<file path="config.mk">
export PLATFORM = asap7
export DESIGN_NAME = uart_tx_queue_flat
export DESIGN_NICKNAME = d
export VERILOG_FILES = /design/src/rtl/uart_pkg.sv /design/src/rtl/uart_tx_queue_if.sv /design/src/rtl/uart_sync_fifo.sv /design/src/rtl/uart_tx_queue.sv /design/src/flat_wrapper.sv
export SDC_FILE = /design/constraint.sdc
export NUM_CORES = 1
export LEC_CHECK = 0
export BUFFER_PORTS_ARGS = -buffer_cell BUFx4_ASAP7_75t_R
export CAP_MARGIN = 20
export CORE_MARGIN = 1.2
export CORE_UTILIZATION = 35
export CORNER = TC
export DETAILED_ROUTE_END_ITERATION = 8
export PLACE_DENSITY = 0.6
export SLEW_MARGIN = 20
export SYNTH_ARGS = -nofsm -noshare
export SYNTH_HDL_FRONTEND = slang
export SYNTH_SLANG_ARGS = --single-unit
</file>
<file path="constraint.sdc">
# times in ps, capacitances in fF
create_clock -name clk -period 290 [get_ports clk]
set_input_delay 43.5 -clock clk [delete_from_list [all_inputs] [get_ports clk]]
set_output_delay 43.5 -clock clk [all_outputs]
set_load 5 [all_outputs]
</file>
<file path="src/rtl/uart_pkg.sv">
// Shared definitions for the UART transmit-queue slice: data width and launch FSM states.
package uart_pkg;

  localparam int UART_DATA_W = 8;

  typedef enum logic [1:0] {
    IDLE      = 2'd0,
    LAUNCH    = 2'd1,
    WAIT_BUSY = 2'd2,
    WAIT_DONE = 2'd3
  } txq_state_e;

  function automatic int cnt_w(input int depth);
    return $clog2(depth) + 1;
  endfunction

endpackage

</file>
<file path="src/rtl/uart_tx_queue_if.sv">
// Host write port plus transmitter launch handshake for uart_tx_queue.
// UART_TXQ_FLUSH_EN adds the flush strobe.
interface uart_tx_queue_if
  import uart_pkg::*;
#(
  parameter int DEPTH = 16
);

  logic                      wr_en;
  logic [UART_DATA_W-1:0]    wr_data;
  logic                      full;
  logic                      empty;
  logic [cnt_w(DEPTH)-1:0]   count;
  logic                      overflow;
  logic                      tx_start;
  logic [UART_DATA_W-1:0]    tx_data;
  logic                      tx_busy;
  logic                      timeout_err;
`ifdef UART_TXQ_FLUSH_EN
  logic                      flush;
`endif

  modport slave (
    input  wr_en, wr_data, tx_busy,
`ifdef UART_TXQ_FLUSH_EN
    input  flush,
`endif
    output full, empty, count, overflow, tx_start, tx_data, timeout_err
  );

  modport master (
    output wr_en, wr_data, tx_busy,
`ifdef UART_TXQ_FLUSH_EN
    output flush,
`endif
    input  full, empty, count, overflow, tx_start, tx_data, timeout_err
  );

endinterface

</file>
<file path="src/rtl/uart_sync_fifo.sv">
// DEPTH x 8 synchronous FIFO with registered count/full/empty and sticky overflow.
// clr empties the FIFO and outranks a simultaneous write.
module uart_sync_fifo
  import uart_pkg::*;
#(
  parameter int DEPTH = 16
) (
  input  logic                      clk,
  input  logic                      rst,
  input  logic                      clr,
  input  logic                      wr_en,
  input  logic [UART_DATA_W-1:0]    wr_data,
  input  logic                      rd_en,
  output logic [UART_DATA_W-1:0]    rd_data,
  output logic                      full,
  output logic                      empty,
  output logic [cnt_w(DEPTH)-1:0]   count,
  output logic                      overflow
);

  localparam int PTR_W = $clog2(DEPTH);
  localparam int CNT_W = cnt_w(DEPTH);
  localparam logic [CNT_W-1:0] DEPTH_C = CNT_W'(DEPTH);

  logic [UART_DATA_W-1:0] mem_q [DEPTH];
  logic [PTR_W-1:0] wr_ptr_q, wr_ptr_d;
  logic [PTR_W-1:0] rd_ptr_q, rd_ptr_d;
  logic [CNT_W-1:0] count_q, count_d;
  logic             full_q, full_d;
  logic             empty_q, empty_d;
  logic             overflow_q, overflow_d;
  logic             wr_ok;
  logic             pop;

  always_comb begin
    wr_ok      = wr_en && !full_q && !clr;
    pop        = rd_en && !empty_q && !clr;
    wr_ptr_d   = wr_ptr_q;
    rd_ptr_d   = rd_ptr_q;
    count_d    = count_q;
    overflow_d = overflow_q;
    if (clr) begin
      wr_ptr_d = '0;
      rd_ptr_d = '0;
      count_d  = '0;
    end else begin
      if (wr_ok) wr_ptr_d = wr_ptr_q + 1'b1;
      if (pop)   rd_ptr_d = rd_ptr_q + 1'b1;
      case ({wr_ok, pop})
        2'b10:   count_d = count_q + 1'b1;
        2'b01:   count_d = count_q - 1'b1;
        default: count_d = count_q;
      endcase
      // full is the pre-edge value, so a same-edge pop never rescues the write
      if (wr_en && full_q) overflow_d = 1'b1;
    end
    full_d  = (count_d == DEPTH_C);
    empty_d = (count_d == '0);
  end

  always_ff @(posedge clk) begin
    if (rst) begin
      wr_ptr_q   <= '0;
      rd_ptr_q   <= '0;
      count_q    <= '0;
      full_q     <= 1'b0;
      empty_q    <= 1'b1;
      overflow_q <= 1'b0;
    end else begin
      wr_ptr_q   <= wr_ptr_d;
      rd_ptr_q   <= rd_ptr_d;
      count_q    <= count_d;
      full_q     <= full_d;
      empty_q    <= empty_d;
      overflow_q <= overflow_d;
    end
  end

  always_ff @(posedge clk) begin
    if (wr_ok) mem_q[wr_ptr_q] <= wr_data;
  end

  assign rd_data  = mem_q[rd_ptr_q];
  assign full     = full_q;
  assign empty    = empty_q;
  assign count    = count_q;
  assign overflow = overflow_q;

endmodule

</file>
<file path="src/rtl/uart_tx_queue.sv">
// Byte queue and launch controller feeding the UART transmitter.
// Optional UART_TXQ_FLUSH_EN adds a flush input that empties the queue.
module uart_tx_queue
  import uart_pkg::*;
#(
  parameter int DEPTH        = 16,
  parameter int BUSY_TIMEOUT = 64
) (
  input logic            clk,
  input logic            rst,
  uart_tx_queue_if.slave bus
);

  localparam int TMO_W = $clog2(BUSY_TIMEOUT + 1);
  localparam logic [TMO_W-1:0] TMO_LAST = TMO_W'(BUSY_TIMEOUT - 1);

  logic                      flush_i;
  logic                      pop;
  logic [UART_DATA_W-1:0]    head;
  logic                      fifo_full;
  logic                      fifo_empty;
  logic                      fifo_ovf;
  logic [cnt_w(DEPTH)-1:0]   fifo_count;

  txq_state_e             state_q, state_d;
  logic                   tx_start_q, tx_start_d;
  logic [UART_DATA_W-1:0] tx_data_q, tx_data_d;
  logic [TMO_W-1:0]       tmo_q, tmo_d;
  logic                   timeout_err_q, timeout_err_d;

`ifdef UART_TXQ_FLUSH_EN
  assign flush_i = bus.flush;
`else
  assign flush_i = 1'b0;
`endif

  uart_sync_fifo #(.DEPTH(DEPTH)) u_fifo (
    .clk      (clk),
    .rst      (rst),
    .clr      (flush_i),
    .wr_en    (bus.wr_en),
    .wr_data  (bus.wr_data),
    .rd_en    (pop),
    .rd_data  (head),
    .full     (fifo_full),
    .empty    (fifo_empty),
    .count    (fifo_count),
    .overflow (fifo_ovf)
  );

  always_comb begin
    state_d       = state_q;
    tx_start_d    = 1'b0;
    tx_data_d     = tx_data_q;
    tmo_d         = tmo_q;
    timeout_err_d = timeout_err_q;
    pop           = 1'b0;
    case (state_q)
      IDLE: begin
        if (!fifo_empty && !bus.tx_busy && !flush_i) begin
          pop        = 1'b1;
          tx_data_d  = head;
          tx_start_d = 1'b1;
          state_d    = LAUNCH;
        end
      end
      LAUNCH: begin
        tmo_d   = '0;
        state_d = WAIT_BUSY;
      end
      WAIT_BUSY: begin
        if (bus.tx_busy) begin
          state_d = WAIT_DONE;
        end else begin
          tmo_d = tmo_q + 1'b1;
          if (tmo_d == TMO_LAST) begin
            timeout_err_d = 1'b1;
            state_d       = IDLE;
          end
        end
      end
      WAIT_DONE: begin
        if (!bus.tx_busy) state_d = IDLE;
      end
      default: state_d = IDLE;
    endcase
    // a frame already handed to the transmitter still runs to completion
    if (flush_i && (state_q == LAUNCH || state_q == WAIT_BUSY)) state_d = IDLE;
  end

  always_ff @(posedge clk) begin
    if (rst) begin
      state_q       <= IDLE;
      tx_start_q    <= 1'b0;
      tx_data_q     <= '0;
      tmo_q         <= '0;
      timeout_err_q <= 1'b0;
    end else begin
      state_q       <= state_d;
      tx_start_q    <= tx_start_d;
      tx_data_q     <= tx_data_d;
      tmo_q         <= tmo_d;
      timeout_err_q <= timeout_err_d;
    end
  end

  assign bus.full        = fifo_full;
  assign bus.empty       = fifo_empty;
  assign bus.count       = fifo_count;
  assign bus.overflow    = fifo_ovf;
  assign bus.tx_start    = tx_start_q;
  assign bus.tx_data     = tx_data_q;
  assign bus.timeout_err = timeout_err_q;

endmodule

</file>
<file path="src/flat_wrapper.sv">
// flat-port wrapper written by rule: the top's interface ports become plain ports
module uart_tx_queue_flat import uart_pkg::*;
#(
  parameter int DEPTH        = 16,
  parameter int BUSY_TIMEOUT = 64
)
  (clk, rst, bus_wr_en, bus_wr_data, bus_tx_busy, bus_full, bus_empty, bus_count, bus_overflow, bus_tx_start, bus_tx_data, bus_timeout_err);
  uart_tx_queue_if #(.DEPTH(DEPTH)) bus_i ();
  input logic clk;
  input logic rst;
  input wire logic [$bits(bus_i.wr_en)-1:0] bus_wr_en;
  input wire logic [$bits(bus_i.wr_data)-1:0] bus_wr_data;
  input wire logic [$bits(bus_i.tx_busy)-1:0] bus_tx_busy;
  output wire logic [$bits(bus_i.full)-1:0] bus_full;
  output wire logic [$bits(bus_i.empty)-1:0] bus_empty;
  output wire logic [$bits(bus_i.count)-1:0] bus_count;
  output wire logic [$bits(bus_i.overflow)-1:0] bus_overflow;
  output wire logic [$bits(bus_i.tx_start)-1:0] bus_tx_start;
  output wire logic [$bits(bus_i.tx_data)-1:0] bus_tx_data;
  output wire logic [$bits(bus_i.timeout_err)-1:0] bus_timeout_err;
  assign bus_i.wr_en = bus_wr_en;
  assign bus_i.wr_data = bus_wr_data;
  assign bus_i.tx_busy = bus_tx_busy;
  assign bus_full = bus_i.full;
  assign bus_empty = bus_i.empty;
  assign bus_count = bus_i.count;
  assign bus_overflow = bus_i.overflow;
  assign bus_tx_start = bus_i.tx_start;
  assign bus_tx_data = bus_i.tx_data;
  assign bus_timeout_err = bus_i.timeout_err;
  uart_tx_queue #(.DEPTH(DEPTH), .BUSY_TIMEOUT(BUSY_TIMEOUT)) u_core (.clk(clk), .rst(rst), .bus(bus_i));
endmodule
</file>
# Word-level counts from Yosys, hierarchy flattened
# Memory sizes are Yosys's and may differ from the RTL's. A register that Yosys moved wholly into a read port is not among the register bits.
# Cells that the tools add are included.
[word_totals]
regBits = 27
ram_bits = 128
in_bits = 12
word_cells = 54
mem_count = 1
[op_classes]
addsub = 5
n_eq_ne = 11
n_mux = 12
bitwise = 1
reduce_logical = 14
[mem_list]
columns = ["name", "depth", "word_bits", "read_ports", "rd_ports_with_merged_regs", "write_ports", "line_no", "text"]
rows = [
  ["u_core.u_fifo.mem_q", 16, 8, 1, 1, 1, "uart_sync_fifo.sv:25", "logic [UART_DATA_W-1:0] mem_q [DEPTH];"],
]
[ops]
columns = ["operator", "count"]
rows = [
  ["$pmux W7 S2", 1],
  ["$pmux W5 S2", 1],
  ["$add A4 B1 Y4 const B", 2],
  ["$mux W2", 4],
  ["$pmux W2 S4", 1],
  ["$add A7 B1 Y7 const B", 1],
  ["$eq A7 B6 Y1 const B", 1],
  ["$mux W7", 1],
  ["$eq A2 B2 Y1 const B", 3],
  ["$reduce_and A3 Y1", 2],
  ["$add A5 B1 Y5 const B", 1],
  ["$eq A5 B5 Y1 const B", 1],
  ["$logic_not A5 Y1", 1],
  ["$sub A5 B1 Y5 const B", 1],
  ["$eq A2 B1 Y1 const B", 2],
  ["$logic_and A1 B1 Y1", 4],
  ["$mux W1", 4],
  ["$ne A2 B2 Y1 const B", 2],
  ["$reduce_and A2 Y1", 2],
  ["$logic_not A1 Y1", 3],
  ["$ne A3 B2 Y1 const B", 1],
  ["$logic_not A2 Y1", 1],
  ["$ne A2 B1 Y1 const B", 1],
  ["$reduce_bool A2 Y1", 1],
  ["$not A1 Y1", 1],
]

# Logic depth before layout (Yosys ltp)
# Gate-level depths: netlist of the first run.
[depth]
ltp_word = 8
mapped_depth = 8
ltp_nobuf = 8

# By module
# Synthesis of the first run repeated with hierarchy kept, for this count alone.
[unflattened]
hier_cells = 911
area_unflattened_um2 = 113.680
[by_module_without_submodules]
columns = ["module", "n_inst", "cells_each", "area_each_um2", "seq_area_each_um2"]
rows = [
  ["uart_sync_fifo", 1, 810, 101.127, 43.157],
  ["uart_tx_queue", 1, 101, 12.553, 5.540],
]

# Least setup slack after synthesis of the first run
# Ideal clock, no wire load.
[synth_timing]
path_kind = "register to register"
start = "reg u_core.u_fifo.full_q, in the netlist u_core.u_fifo.full"
end = "reg u_core.u_fifo.full_q, in the netlist u_core.u_fifo.full"
setup_ps = 20.1
arrival_ps = 297.4
setup_slack_ps = -27.5
stages_incl_launch_ff = 9
n_path_buf = 0
cell_sequence = "DFFHQNx1 NAND2x2 AND5x2 FAx1 NOR2x1 AND4x1 OR2x2 XNOR2x2 AND3x2"
[synth_between]
elab_chain_len = 5
[synth_lines]
columns = ["item", "line_no", "text"]
rows = [
  ["from (decl)", "uart_sync_fifo.sv:29", "logic full_q, full_d;"],
  ["from (signal assigned)", "uart_sync_fifo.sv:73", "full_q <= full_d;"],
  ["$logic_not A1 Y1 *", "uart_sync_fifo.sv:36", "wr_ok = wr_en && !full_q && !clr;"],
  ["$logic_and A1 B1 Y1 *", "uart_sync_fifo.sv:36", ""],
  ["$eq A2 B1 Y1 / $eq A2 B2 Y1 (equally long branches)", "uart_sync_fifo.sv:49", "case ({wr_ok, pop})"],
  ["$pmux W5 S2 *", "uart_sync_fifo.sv:49", ""],
  ["$eq A5 B5 Y1 *", "uart_sync_fifo.sv:57", "full_d = (count_d == DEPTH_C);"],
]
# Mark *: on every way between the ends. The rest lies on a longest branch, timed or not.
# A chain may end at the register's enable or synchronous reset.

# Worst setup path after layout of the first run
# Same ends and word-level chain as after synthesis.

==> results of run 1 <==
-- state kept, by name, summed over array words and instances (netlist names) --
signal,cells
u_core.bus.tx_data,8
u_core.u_fifo.rd_ptr_q,4
u_core.u_fifo.mem_q,128
u_core.bus.tx_start,1
u_core.state_q,2
u_core.u_fifo.wr_ptr_q,4
u_core.u_fifo.full,1
u_core.u_fifo.overflow,1
u_core.u_fifo.empty,1
u_core.tmo_q,7
u_core.bus.timeout_err,1
u_core.u_fifo.count,5
-- through the flow --
step | instance area, um2 | setup slack [ps]
2_1_floorplan | 111.2 | -18.46
3_3_place_gp | 116.0 | -3.502
3_5_place_dp | 116.0 | -5.626
4_1_cts | 120.9 | 6.618
5_1_grt | 121.1 | -2.150
6_report | 121.1 | 6.365
-- metal layers --
layer,wire (um),share of wire,global-route usage
M6,0,0,0
M5,33,0.015,0.01425
M7,0,0,0
M4,113,0.052,0.01520
M2,986,0.45,0.1559
M3,1049,0.48,0.1291
-- layout make-up --
| type | count | area share |
|---|---|---|
| multi-input combinational | 537 | 0.4371 |
| sequential | 163 | 0.3926 |
| timing repair buffer | 73 | 0.06186 |
| inverter | 105 | 0.03803 |
| clock buffer | 23 | 0.03430 |
| tap | 130 | 0.03129 |
| clock inverter | 7 | 0.004814 |
-- power groups by stage --
stage / clock, mW / combinational, mW / sequential [mW]
2_1_floorplan: 0 / 0.396 / 0.897
3_3_place_gp: 0 / 0.450 / 0.903
3_5_place_dp: 0 / 0.452 / 0.903
4_1_cts: 0.559 / 0.454 / 0.881
5_1_grt: 0.578 / 0.474 / 0.884
6_report: 0.551 / 0.451 / 0.881
-- timing repair --
item                                    in CTS  in global routing
endpoints found under the setup margin       0                  1
hold buffers                                 1                  4
hold endpoints to repair                    10                  6
-- worst paths after layout --
| kind | start | to | slack (ps) | cells past startpoint |
|---|---|---|---|---|
| setup / recovery | u_core.u_fifo.full | u_core.u_fifo.full | 6 | 8 |
| hold / removal | bus_wr_data[3] | u_core.u_fifo.mem_q[10][3] | 4 | 2 |
| setup reg to reg | u_core.u_fifo.full | u_core.u_fifo.full | 6 | 8 |
| hold reg to reg | u_core.u_fifo.mem_q[7][2] | u_core.u_fifo.mem_q[7][2] | 66 | 2 |
-- cells by family (layout without fill, tap and decap cells) --
group / count (synthesis) / count (layout) / synth area share
adder cells (fa/ha/maj): 1 / 1 / 0.001835
AND/OR/NAND/NOR: 258 / 258 / 0.2086
flip-flops: 163 / 163 / 0.4274
XOR/XNOR: 9 / 9 / 0.01311
buffers and inverters: 170 / 208 / 0.09649
AO/OA/AOI/OAI: 269 / 269 / 0.2526
-- placed cells by master (no fill, tap or decap), types with 2 or more instances in the layout --
master / n
BUFx2: 7
XNOR2x2: 8
DFFHQNx1: 162
INVx1: 104
AOI21x1: 4
OA21x2: 70
NOR2x1: 75
AND3x1: 13
NAND2x1: 121
OR4x1: 3
OA33x2: 16
BUFx6f: 13
OA211x2: 76
AND2x4: 2
INVx3: 5
BUFx4: 30
BUFx10: 18
AND4x1: 6
AND2x2: 14
BUFx3: 26
OR3x1: 12
BUFx4f: 2
OR2x2: 7
AO21x1: 99
==> flow_metrics.env, run 1 <==
export IMPL_switchingPower_uw=523.5
export IMPL_hold_path_class="input port to register"
export IMPL_slew_headroom=0.6696
export IMPL_insertion_delay_ps=86
export IMPL_antenna_cells=0
export IMPL_rows=65
export IMPL_max_freq_mhz=3526
export IMPL_leakage_nw=120.0
export IMPL_die_x_um=20.23
export IMPL_synth_cells=870
export IMPL_critPathMaxStageDelay_ps=63
export IMPL_finalMaxSlewViolations=0
export IMPL_cp_cell_sequence="NAND2x2 > AND5x2 > FAx1 > BUFx3 > AOI22x1 > XNOR2x1 > OA211x2 > AND3x2"
export IMPL_p_int_mw=1.359
export IMPL_num_nets_final=910
export IMPL_cpMaxStageDelayCell="DFFHQNx1"
export IMPL_finalSetupTns_ps=0
export IMPL_regArea_um2=47.56
export IMPL_drv_cap=0
export IMPL_n_fill_cell=1515
export IMPL_layout_drive_gt1_share=0.3337
export IMPL_period_share=0.9781
export IMPL_swShare=0.2781
export IMPL_cts_setup_buffers=0
export IMPL_grt_max_degree=40
export IMPL_synth_area_leaders="DFFHQNx1 (43%), NAND2x1 (9.5%), OA211x2 (8.0%), AO21x1 (7.8%), OA21x2 (6.4%)"
export IMPL_start_util=0.3567
export IMPL_dp_cells=1003
export IMPL_synth_largest_area_cell="DFFHQNx1"
export IMPL_ys_top_cells_by_count="DFFHQNx1 (163), NAND2x1 (121), INVx1 (104), AO21x1 (99), OA211x2 (76)"
export IMPL_cts_sinks=163
export IMPL_path_delay_family="simple AND/OR/NAND/NOR gates"
export IMPL_clkSlewWorstSetupHoldPaths_ps=17
export IMPL_async_reset_ff_frac=0
export IMPL_status="finished, final reports clean"
export IMPL_drtAntennaViolNets=0
export IMPL_cts_root_buf="BUFx4"
export IMPL_grt_pass1_vias=6351
export IMPL_wl_per_cell_um=2.103
export IMPL_fin_cells=1038
export IMPL_grt_pass1_wl_mm=3.321
export IMPL_p_per_area_nw_per_um2=15540
export IMPL_final_util=0.3885
export IMPL_hold_viol_final=0
export IMPL_die_height_um=20.23
export IMPL_syn_area_um2=111.2
export IMPL_core_um2=311.8
export IMPL_synth_seq_cells=163
export IMPL_dieArea_um2=409.1
export IMPL_setup_viol=0
export IMPL_yosys_cell_count_top_type="DFFHQNx1"
export IMPL_start_kind="register"
export IMPL_boundaryPins=30
export IMPL_pwr_share_seq=0.468
export IMPL_drtPass1Iterations=4
export IMPL_ys_seq_area_frac=0.4274
export IMPL_ir_drop_mv=4.666
export IMPL_synth_warnings=1
export IMPL_cts_tree="built"
export IMPL_wirelength_mm=2.183
export IMPL_path_max_fanout=2
export IMPL_netlist_area_leader_share=0.4274
export IMPL_hpwlAfterDp_mm=1.412
export IMPL_cts_buffers_inserted=17
export IMPL_pwr_share_clk=0.293
export IMPL_path_class="register to register"
export IMPL_io_buffers=29
export IMPL_postSynthAreaPerCell_um2=0.1278
export IMPL_critPathCaptureType="register"
export IMPL_holdWs_ps=4.107
export IMPL_rsz0062_at_grt="yes"
export IMPL_vias=7203
export IMPL_drt_iter0_drc=203
export IMPL_ctsHtreeMaxLevel=4
export IMPL_combPwrFrac=0.239
export IMPL_worst_pin_slew_ps=105.7
export IMPL_worstPathArrival_ps=358
export IMPL_multi_input_area_um2=52.95
export IMPL_drc_errors=0
export IMPL_syn_nets=883
export IMPL_fin_skew_ps=6.638
export IMPL_cts_repair_resized=0
export IMPL_fin_crit_ps=283.6
export IMPL_clockBufferDepth=2
export IMPL_ys_types=33
export IMPL_grt_overflow_total=0
export IMPL_syn2layout_area_growth_pct=8.928
export IMPL_viasPerCell=6.939
export IMPL_crit_buf_inv=1
export IMPL_required_ps=365
export IMPL_synth_flop_cell="DFFHQNx1"
export IMPL_gp_congestion=0.5398
export IMPL_power_total_mw=1.883
export IMPL_grt_use_total=0.06484
(Power assumes the default switching activity.)
==> run 2, diff against run 1 <==
clock period = 245 ps   (was 290 ps; I/O delays follow)
==> run 2 against run 1 <==
The flow now finishes with violations (setup timing); fmax decreased by 0.60%; flip-flop and latch count stayed put; final cell count grew 6.6%; via count rose by 10%; non-clock buffer count increased by 64; largest power group unchanged.
==> flow_metrics.env, run 2 (synthesis gave the netlist of run 1 again) <==
export IMPL_status="finished with violations"
export IMPL_failed_checks="setup timing"
export IMPL_path_delay_family="compound AO/OA/AOI/OAI gates"
export IMPL_path_class="register to register"
export IMPL_drt_iter0_drc=197
export IMPL_worstPathArrival_ps=361
export IMPL_dp_cells=1028
export IMPL_r2r_start="u_core.u_fifo.rd_ptr_q[0]"
export IMPL_drv_cap=0
export IMPL_worst_pin_slew_ps=76.99
export IMPL_io_buffers=29
export IMPL_fin_skew_ps=6.689
export IMPL_die_height_um=20.23
export IMPL_final_util=0.4414
export IMPL_path_max_fanout=17
export IMPL_cts_sinks=163
export IMPL_grt_pass1_wl_mm=3.777
export IMPL_wl_m3_mm=1.246
export IMPL_rows=65
export IMPL_cp_depth=6
export IMPL_final_cell_mix="DFFHQNx1 (162), AO21x1 (98), INVx1 (96), NAND2x1 (96), OA211x2 (76)"
export IMPL_required_ps=321
export IMPL_r2r_cells=6
export IMPL_cts_root_buf="BUFx4"
export IMPL_ctsHtreeMaxLevel=4
export IMPL_n_fill_cell=1480
export IMPL_num_nets_final=978
export IMPL_holdWs_ps=13.04
export IMPL_dieArea_um2=409.1
export IMPL_wl_per_cell_um=2.340
export IMPL_fin_cells=1106
export IMPL_grt_overflow_total=0
export IMPL_wl_m4_um=245
export IMPL_syn2layout_area_growth_pct=23.74
export IMPL_clockBufferDepth=2
export IMPL_finalSetupTns_ps=-2057
export IMPL_critPathMaxStageDelay_ps=82
export IMPL_placed_cell_area_um2=119.5
export IMPL_cts_tree="built"
export IMPL_die_x_um=20.23
export IMPL_largest_register_ff_count=128
export IMPL_antenna_cells=0
export IMPL_p_per_area_nw_per_um2=19140
export IMPL_stdcell_area_um2=137.6
export IMPL_preCtsSetupSlack_ps=-42.74
export IMPL_leakage_nw=151.5
export IMPL_period_share=1.165
export IMPL_vias=7955
export IMPL_grt_pass1_vias=6950
export IMPL_grt_max_degree=35
export IMPL_critPathCaptureType="register"
export IMPL_wirelength_mm=2.588
export IMPL_fin_crit_ps=285.4
export IMPL_power_total_mw=2.634
export IMPL_rsz0062_at_grt="yes"
export IMPL_slew_headroom=0.7594
export IMPL_cts_buffers_inserted=17
export IMPL_grt_use_total=0.07428
export IMPL_max_freq_mhz=3504
export IMPL_setup_viol=143
export IMPL_worstSetupStartpoint="u_core.u_fifo.rd_ptr_q[0]"
export IMPL_wl_m2_mm=1.056
export IMPL_min_delay_start="bus_wr_data[2]"
export IMPL_regMostFlops="u_core.u_fifo.mem_q"
export IMPL_crit_buf_inv=2
export IMPL_drc_errors=0
export IMPL_drtAntennaViolNets=0
export IMPL_boundaryPins=30
export IMPL_start_kind="register"
export IMPL_start_util=0.3567
export IMPL_layout_drive_gt1_share=0.4549
export IMPL_clkSlewWorstSetupHoldPaths_ps=18
export IMPL_drtPass1Iterations=4
export IMPL_hold_path_class="input port to register"
export IMPL_ir_drop_mv=6.507
export IMPL_finalMaxSlewViolations=0
export IMPL_gp_congestion=0.5418
export IMPL_hpwlAfterDp_mm=1.499
export IMPL_viasPerCell=7.193
export IMPL_hold_depth=3
export IMPL_cp_cell_sequence="BUFx12f > BUFx12f > OA211x2 > OA33x2 > AO21x1 > OA211x2"
export IMPL_insertion_delay_ps=86
export IMPL_fin_ws_ps=-40.35
export IMPL_cpMaxStageDelayCell="DFFHQNx3"
export IMPL_hold_viol_final=0
export IMPL_core_um2=311.8
export IMPL_final_common_cell="DFFHQNx1"
run 2: final cells by class:
class                      instances  area, um2  area share
timing repair buffer             137      17.15      0.1246
clock buffer                      29      6.605     0.04799
tap                              130      3.791     0.02755
multi-input combinational        541      57.66      0.4190
sequential                       163      47.56      0.3456
clock inverter                     1     0.1021   0.0007416
inverter                         105      4.753     0.03454
run 2: path summary, 6_finish.rpt:
check	slack, ps	endpoint
max reg2reg	-40	u_core.bus.tx_data[7]
min reg2reg	66	u_core.u_fifo.mem_q[11][7]
min	13	u_core.u_fifo.mem_q[10][2]
max	-40	u_core.bus.tx_data[7]
run 2: tightest hold or removal path: stages:
cell and delay [ps]:
BUFx2 15, BUFx4 33, OA21x2 28
run 2: where the power goes:
group / internal (mW) / leakage [nW] / total, mW / switching (mW)
Sequential: 0.969 / 35.7 / 1.06 / 0.0937
Combinational: 0.403 / 106 / 0.699 / 0.296
Clock: 0.571 / 10.2 / 0.873 / 0.301
run 2: what timing repair did:
item                                    4_1_cts  5_1_grt
hold endpoints to repair                     71        0
pin swaps                                    18       19
endpoints found under the setup margin      150      152
setup buffers                                10        7
hold buffers                                 11        0
gates resized for setup                      71       70
gates cloned                                 11       10
run 2: layer usage:
layer / part of all wire / up-vias / GRT usage
M5: 0.015 / 0 / 0.01376
M1: - / 3086 / -
M3: 0.48 / 443 / 0.1465
M2: 0.41 / 4388 / 0.1818
M6: 0 / 0 / 0
M4: 0.095 / 38 / 0.01786
M7: 0 / - / 0
==> run 3, diff against run 2 <==
PLACE_DENSITY = 0.58   (was 0.6)
clock period = 290 ps   (was 245 ps; I/O delays follow)
==> run 3 against run 2 <==
The flow now finishes without violations; power down 22%; critical path depth shrank 1; flip-flop and latch count unchanged; worst setup slack improved by 42 ps; global-route usage down 0.88 points; via count down 9.2%; largest cell class unchanged.
==> flow_metrics.env, run 3 (synthesis gave the netlist of run 1 again) <==
export IMPL_largest_register_ff_count=128
export IMPL_hold_viol_final=0
export IMPL_worstPathArrival_ps=365
export IMPL_viasPerCell=6.943
export IMPL_vias=7221
export IMPL_reg2reg_slack_ps=2
export IMPL_grt_pass1_wl_mm=3.376
export IMPL_worstSetupStartpoint="u_core.u_fifo.rd_ptr_q[0]"
export IMPL_rows=65
export IMPL_core_um2=311.8
export IMPL_preCtsSetupSlack_ps=-5.842
export IMPL_layout_drive_gt1_share=0.3352
export IMPL_fin_crit_ps=288.1
export IMPL_leakage_nw=123.3
export IMPL_grt_pass1_vias=6397
export IMPL_grt_overflow_total=0
export IMPL_final_cell_mix="DFFHQNx1 (162), NAND2x1 (121), INVx1 (104), AO21x1 (99), OA211x2 (76)"
export IMPL_drt_iter0_drc=151
export IMPL_boundaryPins=30
export IMPL_wirelength_mm=2.189
export IMPL_p_per_area_nw_per_um2=16680
export IMPL_path_delay_family="compound AO/OA/AOI/OAI gates"
export IMPL_die_height_um=20.23
export IMPL_ir_drop_mv=4.438
export IMPL_drv_cap=0
export IMPL_cts_tree="built"
export IMPL_rsz0062_at_grt="yes"
export IMPL_fin_ws_ps=1.930
export IMPL_setup_worst_path_end="u_core.bus.tx_data[2]"
export IMPL_critPathCaptureType="register"
export IMPL_final_util=0.3944
export IMPL_drtPass1Iterations=4
export IMPL_critPathMaxStageDelay_ps=82
export IMPL_cts_buffers_inserted=17
export IMPL_cp_cell_sequence="BUFx6f > OA211x2 > OA33x2 > AO21x1 > OA211x2"
export IMPL_required_ps=367
export IMPL_fin_skew_ps=5.358
export IMPL_clkSlewWorstSetupHoldPaths_ps=16
export IMPL_cts_setup_buffers=0
export IMPL_path_class="register to register"
export IMPL_hold_path_class="input port to register"
export IMPL_start_util=0.3567
export IMPL_final_common_cell="DFFHQNx1"
export IMPL_hpwlAfterDp_mm=1.425
export IMPL_wl_m2_um=969
export IMPL_crit_buf_inv=1
export IMPL_regMostFlops="u_core.u_fifo.mem_q"
export IMPL_path_max_fanout=32
export IMPL_r2r_cells=5
export IMPL_slew_headroom=0.6683
export IMPL_wl_m4_um=151
export IMPL_io_buffers=29
export IMPL_drtAntennaViolNets=0
export IMPL_wl_m3_mm=1.015
export IMPL_finalMaxSlewViolations=0
export IMPL_cpMostUsedCell="OA211x2"
export IMPL_max_freq_mhz=3471
export IMPL_worst_pin_slew_ps=106.2
export IMPL_grt_use_total=0.06549
export IMPL_cts_sinks=163
export IMPL_grt_max_degree=35
export IMPL_cpMaxStageDelayCell="DFFHQNx3"
export IMPL_die_x_um=20.23
export IMPL_r2r_start="u_core.u_fifo.rd_ptr_q[0]"
export IMPL_setup_viol=0
export IMPL_insertion_delay_ps=85
export IMPL_cts_root_buf="BUFx4"
export IMPL_dieArea_um2=409.1
export IMPL_period_share=0.9933
export IMPL_cp_depth=5
export IMPL_status="finished, final reports clean"
export IMPL_highest_layer="M5"
export IMPL_start_kind="register"
export IMPL_gp_congestion=0.5617
export IMPL_ctsHtreeMaxLevel=4
export IMPL_wl_per_cell_um=2.105
export IMPL_antenna_cells=0
export IMPL_num_nets_final=910
export IMPL_timing_rr_end="u_core.bus.tx_data[2]"
export IMPL_syn2layout_area_growth_pct=10.57
export IMPL_drc_errors=0
export IMPL_clockBufferDepth=2
## run 3: changes by cell type in the layout (fill, tap and decap cells not counted), sizes merged
cell | previous run | this run
BUF | 166 | 104
AND2 | 18 | 16
NAND2 | 124 | 122
## run 3: worst min-delay path by stage
| stage | start | endpoint | slack, ps | cells past startpoint |
|---|---|---|---|---|
| 2_1_floorplan | bus_wr_data[0] | u_core.u_fifo.mem_q[1][0] | 52 | 1 |
| 6_report | bus_wr_data[3] | u_core.u_fifo.mem_q[11][3] | 5 | 2 |
| 4_1_cts | rst | u_core.tmo_q[5] | 1 | 3 |
| 3_3_place_gp | u_core.u_fifo.mem_q[11][2] | u_core.u_fifo.mem_q[11][2] | 66 | 2 |
| 3_5_place_dp | u_core.u_fifo.mem_q[3][5] | u_core.u_fifo.mem_q[3][5] | 65 | 2 |
| 5_1_grt | bus_wr_data[3] | u_core.u_fifo.mem_q[11][3] | 0.4 | 2 |
## run 3: worst register-to-register path, delay by kind of cell (launching register included)
kind	cells	stage delay, ps
flops	1	82
buf+inv	1	37
compound gates	4	162
## run 3: area by class of cell
class	count	area (um2)
fillers	1527	188.8
flip-flops and latches	163	47.56
well taps	130	3.791
multi-input cells	537	52.95
clock inverters	1	0.07290
repair buffers	73	7.480
inverters	105	4.607
clock buffers	31	6.503
## run 3: timing repair
| action | in CTS | in global routing |
|---|---|---|
| endpoints found under the setup margin | 0 | 5 |
| hold buffers | 1 | 1 |
| endpoints found under the hold margin | 9 | 1 |
| resized for setup | 0 | 1 |
## run 3: layer usage
metal	global-route usage	vias up
M1	-	2950
M2	0.1609	3922
M3	0.1247	311
M4	0.01834	38
M5	0.01514	0
M6	0	0
M7	0	-
## run 3: stage by stage
stage / hold WS, ps / instances / TNS [ps] / cell area [um2] / power (mW)
after global routing: 0.4366 / 1040 / -1.129 / 123.0 / 2.105
final: 4.739 / 1040 / 0 / 123.0 / 2.051
after detailed placement: 65.27 / 1006 / -5.842 / 116.2 / 1.356
after global placement: 65.60 / 1006 / -4.002 / 116.2 / 1.355
after CTS: 0.9840 / 1039 / 0 / 122.8 / 2.064
after floorplan: 51.70 / 870 / -34.48 / 111.2 / 1.293
## run 3: power by group
part           internal, mW  switching [mW]
combinational         0.244           0.211
clock                 0.465           0.251
sequential            0.818          0.0616
total                  1.53           0.523
